--- src/rtl/multicycle_control_fsm.sv ---
// rtl/multicycle_control_fsm.sv - multi-cycle MIPS control sequencer with memory handshake, error halt and retire counter
module multicycle_control_fsm #(
  parameter int MEM_TIMEOUT = 16,
  parameter int CNT_W       = 32
) (
  input  logic             CLK,
  input  logic             RESET,
  input  logic             run,
  input  logic [5:0]       opcode,
  input  logic             Zero,
  input  logic             mem_ready,
  output logic             PCWrite,
  output logic             PCWriteCond,
  output logic             IorD,
  output logic             MemRead,
  output logic             MemWrite,
  output logic             IRWrite,
  output logic             MemtoReg,
  output logic             RegWrite,
  output logic             RegDst,
  output logic             ALUSrcA,
  output logic [1:0]       PCSource,
  output logic [1:0]       ALUSrcB,
  output logic [1:0]       ALUOp,
  output logic [3:0]       state,
  output logic             halted,
  output logic [1:0]       err_code,
  output logic [CNT_W-1:0] instr_count
);

  typedef enum logic [3:0] {
    S_IDLE     = 4'd0,
    S_FETCH    = 4'd1,
    S_DECODE   = 4'd2,
    S_MEM_ADDR = 4'd3,
    S_MEM_RD   = 4'd4,
    S_MEM_WB   = 4'd5,
    S_MEM_WR   = 4'd6,
    S_EXEC_R   = 4'd7,
    S_R_WB     = 4'd8,
    S_BRANCH   = 4'd9,
    S_ADDI_EX  = 4'd10,
    S_ADDI_WB  = 4'd11,
    S_JUMP     = 4'd12,
    S_HALT     = 4'd15
  } state_t;

  localparam logic [7:0] TIMEOUT_LIM = 8'(MEM_TIMEOUT);

  state_t           state_q, state_d;
  logic [7:0]       wait_q, wait_d;
  logic [1:0]       err_q, err_d;
  logic [CNT_W-1:0] cnt_q, cnt_d;
  logic [7:0]       wait_inc;
  logic             end_instr;
  logic             mem_wait;

  // Branch resolution happens in the datapath; the sequencer never looks at Zero.
  logic zero_unused;
  assign zero_unused = Zero;

  assign wait_inc    = wait_q + 8'd1;
  assign state       = state_q;
  assign halted      = (state_q == S_HALT);
  assign err_code    = err_q;
  assign instr_count = cnt_q;

  always_ff @(posedge CLK or negedge RESET) begin
    if (!RESET) begin
      state_q <= S_IDLE;
      wait_q  <= '0;
      err_q   <= 2'b00;
      cnt_q   <= '0;
    end else begin
      state_q <= state_d;
      wait_q  <= wait_d;
      err_q   <= err_d;
      cnt_q   <= cnt_d;
    end
  end

  always_comb begin
    state_d     = state_q;
    wait_d      = '0;
    err_d       = err_q;
    cnt_d       = cnt_q;
    end_instr   = 1'b0;
    mem_wait    = 1'b0;
    PCWrite     = 1'b0;
    PCWriteCond = 1'b0;
    IorD        = 1'b0;
    MemRead     = 1'b0;
    MemWrite    = 1'b0;
    IRWrite     = 1'b0;
    MemtoReg    = 1'b0;
    RegWrite    = 1'b0;
    RegDst      = 1'b0;
    ALUSrcA     = 1'b0;
    PCSource    = 2'b00;
    ALUSrcB     = 2'b00;
    ALUOp       = 2'b00;

    case (state_q)
      S_IDLE: if (run) state_d = S_FETCH;
      S_FETCH: begin
        MemRead  = 1'b1;
        ALUSrcB  = 2'b01;
        IRWrite  = mem_ready;
        PCWrite  = mem_ready;
        mem_wait = 1'b1;
        if (mem_ready) state_d = S_DECODE;
      end
      S_DECODE: begin
        ALUSrcB = 2'b11;
        case (opcode)
          6'd0:         state_d = S_EXEC_R;
          6'd35, 6'd43: state_d = S_MEM_ADDR;
          6'd4:         state_d = S_BRANCH;
          6'd8:         state_d = S_ADDI_EX;
          6'd2:         state_d = S_JUMP;
          default: begin
            state_d = S_HALT;
            err_d   = 2'b01;
          end
        endcase
      end
      S_MEM_ADDR: begin
        ALUSrcA = 1'b1;
        ALUSrcB = 2'b10;
        state_d = (opcode == 6'd35) ? S_MEM_RD : S_MEM_WR;
      end
      S_MEM_RD: begin
        MemRead  = 1'b1;
        IorD     = 1'b1;
        mem_wait = 1'b1;
        if (mem_ready) state_d = S_MEM_WB;
      end
      S_MEM_WB: begin
        MemtoReg  = 1'b1;
        RegWrite  = 1'b1;
        end_instr = 1'b1;
      end
      S_MEM_WR: begin
        MemWrite  = 1'b1;
        IorD      = 1'b1;
        mem_wait  = 1'b1;
        end_instr = mem_ready;
      end
      S_EXEC_R: begin
        ALUSrcA = 1'b1;
        ALUOp   = 2'b10;
        state_d = S_R_WB;
      end
      S_R_WB: begin
        RegDst    = 1'b1;
        RegWrite  = 1'b1;
        end_instr = 1'b1;
      end
      S_BRANCH: begin
        ALUSrcA     = 1'b1;
        ALUOp       = 2'b01;
        PCWriteCond = 1'b1;
        PCSource    = 2'b01;
        end_instr   = 1'b1;
      end
      S_ADDI_EX: begin
        ALUSrcA = 1'b1;
        ALUSrcB = 2'b10;
        state_d = S_ADDI_WB;
      end
      S_ADDI_WB: begin
        RegWrite  = 1'b1;
        end_instr = 1'b1;
      end
      S_JUMP: begin
        PCWrite   = 1'b1;
        PCSource  = 2'b10;
        end_instr = 1'b1;
      end
      S_HALT:  state_d = S_HALT;
      default: state_d = S_HALT;
    endcase

    // A completing access (mem_ready=1) always beats the timeout on the same cycle.
    if (mem_wait && !mem_ready) begin
      if (wait_inc == TIMEOUT_LIM) begin
        state_d = S_HALT;
        err_d   = 2'b10;
      end else begin
        wait_d = wait_inc;
      end
    end

    if (end_instr) begin
      cnt_d   = cnt_q + {{(CNT_W-1){1'b0}}, 1'b1};
      state_d = run ? S_FETCH : S_IDLE;
    end
  end

endmodule

--- config.mk ---
export PLATFORM = ihp-sg13g2
export DESIGN_NAME = multicycle_control_fsm
export DESIGN_NICKNAME = d
export VERILOG_FILES = /design/src/rtl/multicycle_control_fsm.sv
export SDC_FILE = /design/constraint.sdc
export NUM_CORES = 1
export LEC_CHECK = 0
export ABC_AREA = 1
export BUFFER_PORTS_ARGS = -buffer_cell sg13g2_buf_4
export CAP_MARGIN = 20
export CORE_MARGIN = 35
export CORE_UTILIZATION = 35
export DETAILED_ROUTE_END_ITERATION = 10
export GPL_TIMING_DRIVEN = 0
export HOLD_SLACK_MARGIN = 0.02
export SLEW_MARGIN = 20
export SYNTH_ARGS = -nofsm -noshare
export SYNTH_HDL_FRONTEND = slang
export SYNTH_SLANG_ARGS = --single-unit
export TNS_END_PERCENT = 10
--- constraint.sdc ---
create_clock -name CLK -period 3.2 [get_ports CLK]
set_clock_uncertainty 0.15 [all_clocks]
set_input_delay 0.32 -clock CLK [delete_from_list [all_inputs] [get_ports CLK]]
set_output_delay 0.32 -clock CLK [all_outputs]
set_load 0.02 [all_outputs]
==> flow_metrics.tcl, run 1 <==
set metrics [dict create \
    syn_inst 283 \
    drive_gt1_share_pct 24.7 \
    hold_viol_final 0 \
    cp.arrival_ns 2.24 \
    cts_root_buf "buf_4" \
    yosysWarnings 1 \
    ant_nets 0 \
    rr_startpoint "state[0]$_DFF_PN0_" \
    ys_seq_area_share_pct 52.1 \
    syn_nets 294 \
    p_leak_nw 423 \
    hold_end "wait_q[0]$_DFF_PN0_" \
    netlist_area_mm2 0.00432 \
    die_y_um 181 \
    grt_overflow_total 0 \
    slowest_stage "nand4_1" \
    power_density_mw_per_mm2 293 \
    htreeDepth 3 \
    r2r_setup_slack_ns 0.93 \
    clk_pin_slew_worst_paths_ns 0.04 \
    metal2_length_um 4530 \
    drv_slew 0 \
    fin_cells 368 \
    area_growth_syn_to_layout_pct 26.4 \
    syn_avg_cell_area_um2 15.3 \
    synth.distinct_cells 27 \
    cp_cell_sequence "inv_2 -> nor2_2 -> and2_1 -> nor2_1 -> nand3_1 -> buf_4 -> buf_1 -> nand4_1 -> nor2_2 -> nand3_1 -> nor3_2 -> nand2_1 -> nand2_1 -> nand2_1" \
    critical_path_class "reg2reg" \
    cts_tree "done" \
    fp.dieArea_mm2 0.0328 \
    clock_latency_ns 0.23 \
    numPortBuffers 64 \
    wl_um 9310 \
    yosysMostFrequentCell "dfrbpq_1" \
    min_period_ns 2.27 \
    wire_per_inst_um 25.3 \
    hold_path.class "reg2reg" \
    grtUsageTotal_pct 3.86 \
    status "complete, no violations" \
    peakVddDrop_mv 2.33 \
    reg2reg_to "instr_count[31]$_DFFE_PN0P_" \
    path_common_cell "nand2_1" \
    post_cts_resized 0 \
    wl_metal4_um 77 \
    end_kind "flop" \
    use_metal4_pct 0 \
    vias_per_cell 5.50 \
    synthTopCellsByArea "dfrbpq_1 (52%), nor2_1 (5.9%), nand2_1 (5.4%)" \
    hpwl_um 7810 \
    synth_ff_type "dfrbpq_1" \
    via_count 2023 \
    drc 0 \
    cts_made_buffers 9 \
    maxCapViolations 0 \
    grt.busiest_layer "Metal2" \
    period_share_pct 71.1 \
    core_mm2 0.0117 \
    ctsHoldBuffers 0 \
    wl_metal3_um 4690 \
    clockBufferDepth 2 \
    grt_pass1_vias 2133 \
    drv_fanout 0 \
    rsz0062_at_grt "false" \
    globalplace.congestion 0.537 \
    min_from "wait_q[0]$_DFF_PN0_" \
    tightest_slew_ns 0.320 \
    start_util_pct 36.8 \
    ys_seq_elements 46 \
    setup_violations 0 \
    critPathMaxFanout 8 \
    fin_nets 379 \
    grt_start_max_net_pins 9 \
    fmax_mhz 440 \
    worstPathRequired_ns 3.17 \
    rr_worst_depth 14 \
    max_stage_delay_ns 0.33 \
    drt_iter0_markers 87 \
    dp.cells 357 \
    io_pins 66 \
    n_tap_cell 0 \
    n_antenna_cell 0 \
    antenna_found_initial 0 \
    synth_top_area_share_pct 52.1 \
    globalRoutemetal3Util_pct 7.03 \
    nFillCells 705 \
    fin_tns_setup_ns 0 \
    yosys-top-cells-count "dfrbpq_1 (46), inv_1 (42), nor2_1 (35)" \
    dieWidth_um 181 \
    min_path_cells 1 \
    yosys.area.top_type "dfrbpq_1" \
    grt_pass1_wl_um 14400 \
    max-slew-margin-rel_pct 87.2 \
    startpoint_type "flop" \
    dr.pass1.iters 4 \
    placementRows 28 \
    post-cts-setup-buffers 0 \
    cts_sinks 46 \
    grtUsagemetal2_pct 8.54 \
]
## final cells by class
class | count | area [um2] | area share (%)
flip-flops and latches | 46 | 2250 | 41.2
multi-input cells | 188 | 1780 | 32.6
repair buffers | 74 | 1000 | 18.3
inverters | 45 | 254 | 4.65
clock buffers | 9 | 131 | 2.39
plain buffers | 4 | 36.3 | 0.664
clock inverters | 2 | 10.9 | 0.199
## metrics by stage
stage	power (mW)	setup slack (ns)	util, %	instance area [um2]	hold slack, ns
after floorplan	1.16	1.35	-	4320	0.0963
after global placement	1.38	1.20	44.8	5250	0.109
after detailed placement	1.39	0.918	45.4	5330	0.114
after CTS	1.62	0.902	46.6	5470	0.126
after global routing	1.69	0.659	46.6	5470	0.140
final	1.60	0.926	46.6	5470	0.122
## metal layers
layer   part of all wire, %  up-vias
Metal1                    -     1104
Metal3                   50       16
Metal2                   49      903
Metal4                 0.83        0
Metal5                    0        -
## sequential cells by signal, indices dropped and copies added, names as in the netlist
signal / count
instr_count: 32
wait_q: 8
state: 4
err_code: 2
## power by group
| group | total [mW] | switching [mW] | internal [mW] |
|---|---|---|---|
| clock network | 0.228 | 0.123 | 0.105 |
| logic | 0.459 | 0.259 | 0.200 |
| registers | 0.914 | 0.0569 | 0.857 |
## worst max-delay path, delay by kind of cell, from the launching register on
| family | cells | cell delay (ns) |
|---|---|---|
| buffers and inverters | 3 | 0.36 |
| DFF | 1 | 0.29 |
| and+or+nand+nor | 11 | 1.34 |
## placed cells by master, fill, tap and decap left out, drive strengths merged
cell type / netlist / final
nand3b: 3 / 3
nand2b: 5 / 5
xor2: 7 / 7
a221oi: 1 / 1
a21o: 3 / 3
a22oi: 2 / 2
nand3: 15 / 15
nand4: 4 / 4
buf: 4 / 87
nor2b: 14 / 14
nor2: 41 / 41
inv: 45 / 47
o21ai: 6 / 6
nand2: 36 / 36
nor4: 3 / 3
nor3: 16 / 16
xnor2: 13 / 13
and2: 2 / 2
dfrbpq: 46 / 46
a21oi: 17 / 17
## worst max path at each step
stage,start,endpoint,slack [ns],cells past startpoint
finish,state[0]$_DFF_PN0_,instr_count[31]$_DFFE_PN0P_,0.93,14
global route,state[0]$_DFF_PN0_,instr_count[31]$_DFFE_PN0P_,0.66,13
CTS,state[0]$_DFF_PN0_,instr_count[31]$_DFFE_PN0P_,0.90,14
detailed placement,state[0]$_DFF_PN0_,instr_count[31]$_DFFE_PN0P_,0.92,14
global placement,state[0]$_DFF_PN0_,instr_count[31]$_DFFE_PN0P_,1.20,13
floorplan,state[2]$_DFF_PN0_,instr_count[31]$_DFFE_PN0P_,1.35,12
## cells by family (layout without fill, tap and decap cells)
logic type      Yosys count  count (layout)  share of synthesized area [%]
simple gates            139             139                           27.9
xor+xnor                 20              20                           6.71
compound gates           29              29                           6.54
flops                    46              46                           52.1
buf+inv                  49             134                           6.71
Power figures use the tool's default switching activity.
==> inputs of run 2 (changes only) <==
ABC_AREA = 0   (was 1)
clock period = 2.2 ns   (was 3.2 ns; I/O delays follow)
==> run 2 against run 1 <==
Effect of this change:
- final area grew 2.9%
- global-route usage grew 0.21 points
- critical path type unchanged
- die area is 1.7% higher
- highest routed layer unchanged
==> flow_metrics.tcl, run 2 <==
set metrics [dict create \
    status "complete, no violations" \
    drive_gt1_share_pct 23.5 \
    grt_pass1_vias 2236 \
    min_period_ns 1.96 \
    hold_ws_ns 0.0464 \
    n_antenna_cell 0 \
    peakVddDrop_mv 4.81 \
    setup_violations 0 \
    synthTopCellsByArea "dfrbpq_1 (51%), xnor2_1 (11%), nand3_1 (4.1%)" \
    ant_nets 0 \
    rsz0062_at_grt "false" \
    final_area_mm2 0.00563 \
    synth.distinct_cells 31 \
    drv_slew 0 \
    cts_root_buf "buf_4" \
    drt_iter0_markers 80 \
    hpwl_um 8090 \
    syn_nets 265 \
    die_y_um 183 \
    p_leak_nw 450 \
    dieWidth_um 183 \
    area_growth_syn_to_layout_pct 26.5 \
    drc 0 \
    path_common_cell "buf_1" \
    grt_overflow_total 0 \
    htreeDepth 3 \
    syn_inst 254 \
    syn_avg_cell_area_um2 17.5 \
    cts_made_buffers 9 \
    yosysWarnings 1 \
    numPortBuffers 64 \
    fin_tns_setup_ns 0 \
    rr_startpoint "state[1]$_DFF_PN0_" \
    critPathMaxFanout 8 \
    end_kind "flop" \
    grtUsageTotal_pct 4.07 \
    slowest_stage "dfrbpq_1" \
    yosys-top-cells-count "dfrbpq_1 (46), xnor2_1 (34), nor2_1 (21)" \
    min_from "run" \
    start_util_pct 36.1 \
    utilization_pct 45.7 \
    min_path_cells 3 \
    vias_per_cell 5.90 \
    clock_latency_ns 0.23 \
    reg2reg_to "instr_count[23]$_DFFE_PN0P_" \
    cts_sinks 46 \
    cp.arrival_ns 1.92 \
    tightest_slew_ns 0.235 \
    post_cts_resized 0 \
    netlist_area_mm2 0.00445 \
    largest_reg_flops 32 \
    grt_start_max_net_pins 9 \
    startpoint_type "flop" \
    ctsHoldBuffers 0 \
    hold_viol_final 0 \
    fp.dieArea_mm2 0.0334 \
    mostFrequentLayoutCells "buf_4 (75), dfrbpq_1 (46), xnor2_1 (34)" \
    layout_commonest_cell "buf_4" \
    grt_pass1_wl_um 15200 \
    cp_cell_sequence "buf_4 -> buf_1 -> nand2b_1 -> nor2b_1 -> a221oi_1 -> buf_4 -> buf_1 -> buf_8 -> buf_1 -> nand3_1 -> xnor2_1" \
    dr.pass1.iters 4 \
    post-cts-setup-buffers 0 \
    core_mm2 0.0123 \
    critical_path_class "reg2reg" \
    ys_seq_area_share_pct 50.7 \
    clk_pin_slew_worst_paths_ns 0.05 \
    yosysMostFrequentCell "dfrbpq_1" \
    rr_worst_depth 11 \
    yosys.area.top_type "dfrbpq_1" \
    globalplace.congestion 0.522 \
    hold_end "state[0]$_DFF_PN0_" \
    wl_um 9890 \
    critPathBufInv 6 \
    ys_seq_elements 46 \
    maxCapViolations 0 \
    synth_top_area_share_pct 50.7 \
    fmax_mhz 511 \
    synth_ff_type "dfrbpq_1" \
    worstPathRequired_ns 2.16 \
    fin_nets 355 \
    r2r_setup_slack_ns 0.24 \
    power_density_mw_per_mm2 431 \
    placementRows 29 \
    cts_tree "done" \
    wire_per_inst_um 28.7 \
    max_stage_delay_ns 0.20 \
    antenna_found_initial 0 \
    via_count 2031 \
    n_tap_cell 0 \
    period_share_pct 89.0 \
    clockBufferDepth 2 \
    io_pins 66 \
    hold_path.class "in2reg" \
    max-slew-margin-rel_pct 90.6 \
    crit_family "buffers and inverters" \
    drv_fanout 0 \
    dpl_cell_area_mm2 0.00548 \
]
[run 2: changes by cell type after synthesis, moves of 9 or more]
cell / change
inv_1: -36
nand2_1: -18
nand4_1: +9
nor2_1: -14
nor2b_1: -9
xnor2_1: +21
[run 2: area by class of cell]
type | instances | area (um2)
Buffer | 14 | 152
Clock buffer | 9 | 131
Clock inverter | 2 | 10.9
Fill cell | 745 | 6690
Inverter | 6 | 32.7
Multi-Input combinational cell | 188 | 2010
Sequential cell | 46 | 2250
Timing Repair Buffer | 79 | 1040
[run 2: stage by stage]
stage | total power, mW | std cells | worst slack (ns)
6_report | 2.42 | 344 | 0.242
5_1_grt | 2.55 | 344 | 0.0570
4_1_cts | 2.45 | 344 | 0.210
3_5_place_dp | 2.12 | 333 | 0.236
3_3_place_gp | 2.09 | 318 | 0.712
2_1_floorplan | 1.76 | 254 | 0.772
[run 2: worst max path at each step]
| stage | startpoint | end | cells past startpoint |
|---|---|---|---|
| 2_1_floorplan | instr_count[5]$_DFFE_PN0P_ | instr_count[27]$_DFFE_PN0P_ | 8 |
| 3_3_place_gp | instr_count[4]$_DFFE_PN0P_ | instr_count[27]$_DFFE_PN0P_ | 8 |
| 3_5_place_dp | state[1]$_DFF_PN0_ | instr_count[23]$_DFFE_PN0P_ | 11 |
| 4_1_cts | state[1]$_DFF_PN0_ | instr_count[23]$_DFFE_PN0P_ | 11 |
| 5_1_grt | state[1]$_DFF_PN0_ | instr_count[23]$_DFFE_PN0P_ | 11 |
| 6_report | state[1]$_DFF_PN0_ | instr_count[23]$_DFFE_PN0P_ | 11 |
[run 2: logic make-up (layout without fill, tap and decap cells)]
logic type      after synthesis  count (layout)  share of synthesized area, %
simple gates                117             117                          24.7
flops                        46              46                          50.7
buf+inv                      20             110                          4.16
xor+xnor                     42              42                          13.7
mux                           1               1                         0.408
compound gates               28              28                          6.36
[run 2: where the power goes]
part           switching [mW]  internal, mW
Sequential             0.0762          1.26
Clock                   0.179         0.153
Combinational           0.407         0.344
Total                   0.662          1.76
[run 2: tightest hold or removal path: cells and delay by family]
kind / cells / cell delay [ns]
compound gates: 1 / 0.07
buf+inv: 2 / 0.10
[run 2: routing by layer]
metal | global-route usage (%) | wire length [um] | vias to the layer above
Metal2 | 9.85 | 5130 | 911
Metal5 | 0 | 0 | -
Metal3 | 6.73 | 4610 | 25
Metal1 | - | - | 1095
Metal4 | 0 | 142 | 0
==> inputs of run 3 (changes only) <==
--- a/config.mk
+++ b/config.mk
@@ -7,3 +7,3 @@
 export LEC_CHECK = 0
-export ABC_AREA = 0
+export ABC_AREA = 1
 export BUFFER_PORTS_ARGS = -buffer_cell sg13g2_buf_4
--- a/constraint.sdc
+++ b/constraint.sdc
@@ -4,2 +4,2 @@
 set_output_delay 0.22 -clock CLK [all_outputs]
-set_load 0.02 [all_outputs]
+set_load 0.005 [all_outputs]
==> run 3 against run 2 <==
Effect of this change:
- maximum frequency down 2.5%
- critical endpoint is now instr_count[31]$_DFFE_PN0P_
- sequential cell count unchanged
- critical path depth up 2
==> flow_metrics.tcl, run 3 (synthesized netlist as in run 1, its figures left out) <==
set metrics [dict create \
    status "complete, no violations" \
    grtUsagemetal2_pct 8.59 \
    startpoint_type "flop" \
    clock_latency_ns 0.23 \
    period_share_pct 91.3 \
    dr.pass1.iters 4 \
    dp_slack_ns -0.0824 \
    min_from "run" \
    fin_ws_ns 0.191 \
    min_period_ns 2.01 \
    hold_path.class "in2reg" \
    cts_root_buf "buf_4" \
    reg2reg_to "instr_count[31]$_DFFE_PN0P_" \
    cts_sinks 46 \
    fmax_mhz 498 \
    max-slew-margin-rel_pct 91.0 \
    layout_commonest_cell "buf_4" \
    placementRows 28 \
    via_count 2051 \
    slowest_stage "dfrbpq_1" \
    core_mm2 0.0117 \
    cts_made_buffers 9 \
    worstPathRequired_ns 2.17 \
    wl_metal4_um 79 \
    dieWidth_um 181 \
    n_tap_cell 0 \
    globalplace.congestion 0.537 \
    grtUsageTotal_pct 3.87 \
    r2r_setup_slack_ns 0.19 \
    rsz0062_at_grt "true" \
    n_antenna_cell 0 \
    htreeDepth 3 \
    max_stage_delay_ns 0.29 \
    hpwl_um 7810 \
    wire_per_inst_um 25.2 \
    setup_violations 0 \
    antenna_found_initial 0 \
    grt_overflow_total 0 \
    die_y_um 181 \
    critical_path_class "reg2reg" \
    globalRoutemetal3Util_pct 7.03 \
    area_growth_syn_to_layout_pct 27.4 \
    drt_iter0_markers 94 \
    tightest_slew_ns 0.225 \
    hold_viol_final 0 \
    critPathMaxFanout 8 \
    ant_nets 0 \
    cp.arrival_ns 1.98 \
    numPortBuffers 64 \
    wl_metal3_um 4730 \
    io_pins 66 \
    clk_pin_slew_worst_paths_ns 0.04 \
    drv_slew 0 \
    grt_start_max_net_pins 9 \
    cp_cell_sequence "nand2_1 -> nand2b_1 -> nor2b_1 -> nand3_1 -> buf_4 -> buf_2 -> nand4_1 -> nor2_2 -> nand3_1 -> nor3_2 -> nand2_1 -> nand2_1 -> nand2_1" \
    maxCapViolations 0 \
    largest_reg_flops 32 \
    grt.busiest_layer "Metal2" \
    clockBufferDepth 2 \
    grt_pass1_wl_um 14500 \
    peakVddDrop_mv 3.42 \
    fp.dieArea_mm2 0.0328 \
    drv_fanout 0 \
    mostFrequentLayoutCells "buf_4 (74), inv_1 (44), dfrbpq_1 (44)" \
    rr_worst_depth 13 \
    wl_um 9400 \
    hold_end "state[0]$_DFF_PN0_" \
    critPathBufInv 2 \
    rr_startpoint "state[1]$_DFF_PN0_" \
    drive_gt1_share_pct 25.2 \
    crit_family "simple AND/OR/NAND/NOR gates" \
    path_common_cell "nand2_1" \
    start_util_pct 36.8 \
    hold_ws_ns 0.0489 \
    cts_tree "done" \
    min_path_cells 3 \
    grt_pass1_vias 2135 \
    report.power.total_mw 2.25 \
    vias_per_cell 5.50 \
    fin_nets 384 \
    ctsHoldBuffers 0 \
    drc 0 \
    metal2_length_um 4580 \
    p_leak_nw 420 \
    use_metal4_pct 0 \
    end_kind "flop" \
    power_density_mw_per_mm2 408 \
]
run 3: cell types whose count changed in the layout (fill, tap and decap cells not counted), sizes merged, moves of 5 or more:
| cell | change |
|---|---|
| nor2 | +20 |
| a21oi | +5 |
| inv | +39 |
| nor3 | +9 |
| nand2 | +22 |
| xnor2 | -21 |
| buf | -10 |
| nor2b | +10 |
| nand4 | -9 |
| nand2b | -5 |
| and4 | -5 |
| nand3 | -5 |
run 3: worst min-delay path, delay by kind of cell:
family,cells,cell delay (ns)
compound gates,1,0.07
buf+inv,2,0.11
run 3: area by class of cell:
type / count / area (um2)
repair buffers: 79 / 1040
clock buffers: 9 / 131
inverters: 45 / 254
flip-flops and latches: 46 / 2260
plain buffers: 4 / 36.3
multi-input cells: 188 / 1780
clock inverters: 2 / 10.9
fillers: 704 / 6230
run 3: worst max-delay path by stage:
stage                        from                     endpoint  slack, ns  cells after the start
3_3_place_gp   state[0]$_DFF_PN0_  instr_count[31]$_DFFE_PN0P_       0.20                     13
4_1_cts        state[0]$_DFF_PN0_  instr_count[20]$_DFFE_PN0P_       0.01                     15
3_5_place_dp   state[0]$_DFF_PN0_  instr_count[31]$_DFFE_PN0P_      -0.08                     14
2_1_floorplan  state[0]$_DFF_PN0_  instr_count[31]$_DFFE_PN0P_       0.49                     13
6_report       state[1]$_DFF_PN0_  instr_count[31]$_DFFE_PN0P_       0.19                     13
5_1_grt        state[2]$_DFF_PN0_  instr_count[31]$_DFFE_PN0P_      -0.02                     12
run 3: metal layers:
layer	vias up	part of all wire, %
Metal5	-	0
Metal4	0	0.84
Metal3	18	50
Metal2	917	49
Metal1	1116	-
run 3: power breakdown:
group          switching [mW]  internal, mW  total [mW]
Clock                   0.181         0.153       0.334
Combinational           0.290         0.290       0.581
Sequential             0.0826          1.25        1.33
run 3: what timing repair did:
action                     4_1_cts  5_1_grt
resized for setup                0        3
setup endpoints to repair        5       10
pin swaps                        1        1
setup buffers                    1        4
run 3: metrics by stage:
stage	util (%)	area (um2)	TNS (ns)	cells
floorplan	-	4320	0	283
global placement	44.8	5250	0	347
detailed placement	45.4	5330	-0.159	357
CTS	46.6	5470	0	369
global route	46.9	5510	-0.0162	373
finish	46.9	5510	0	373
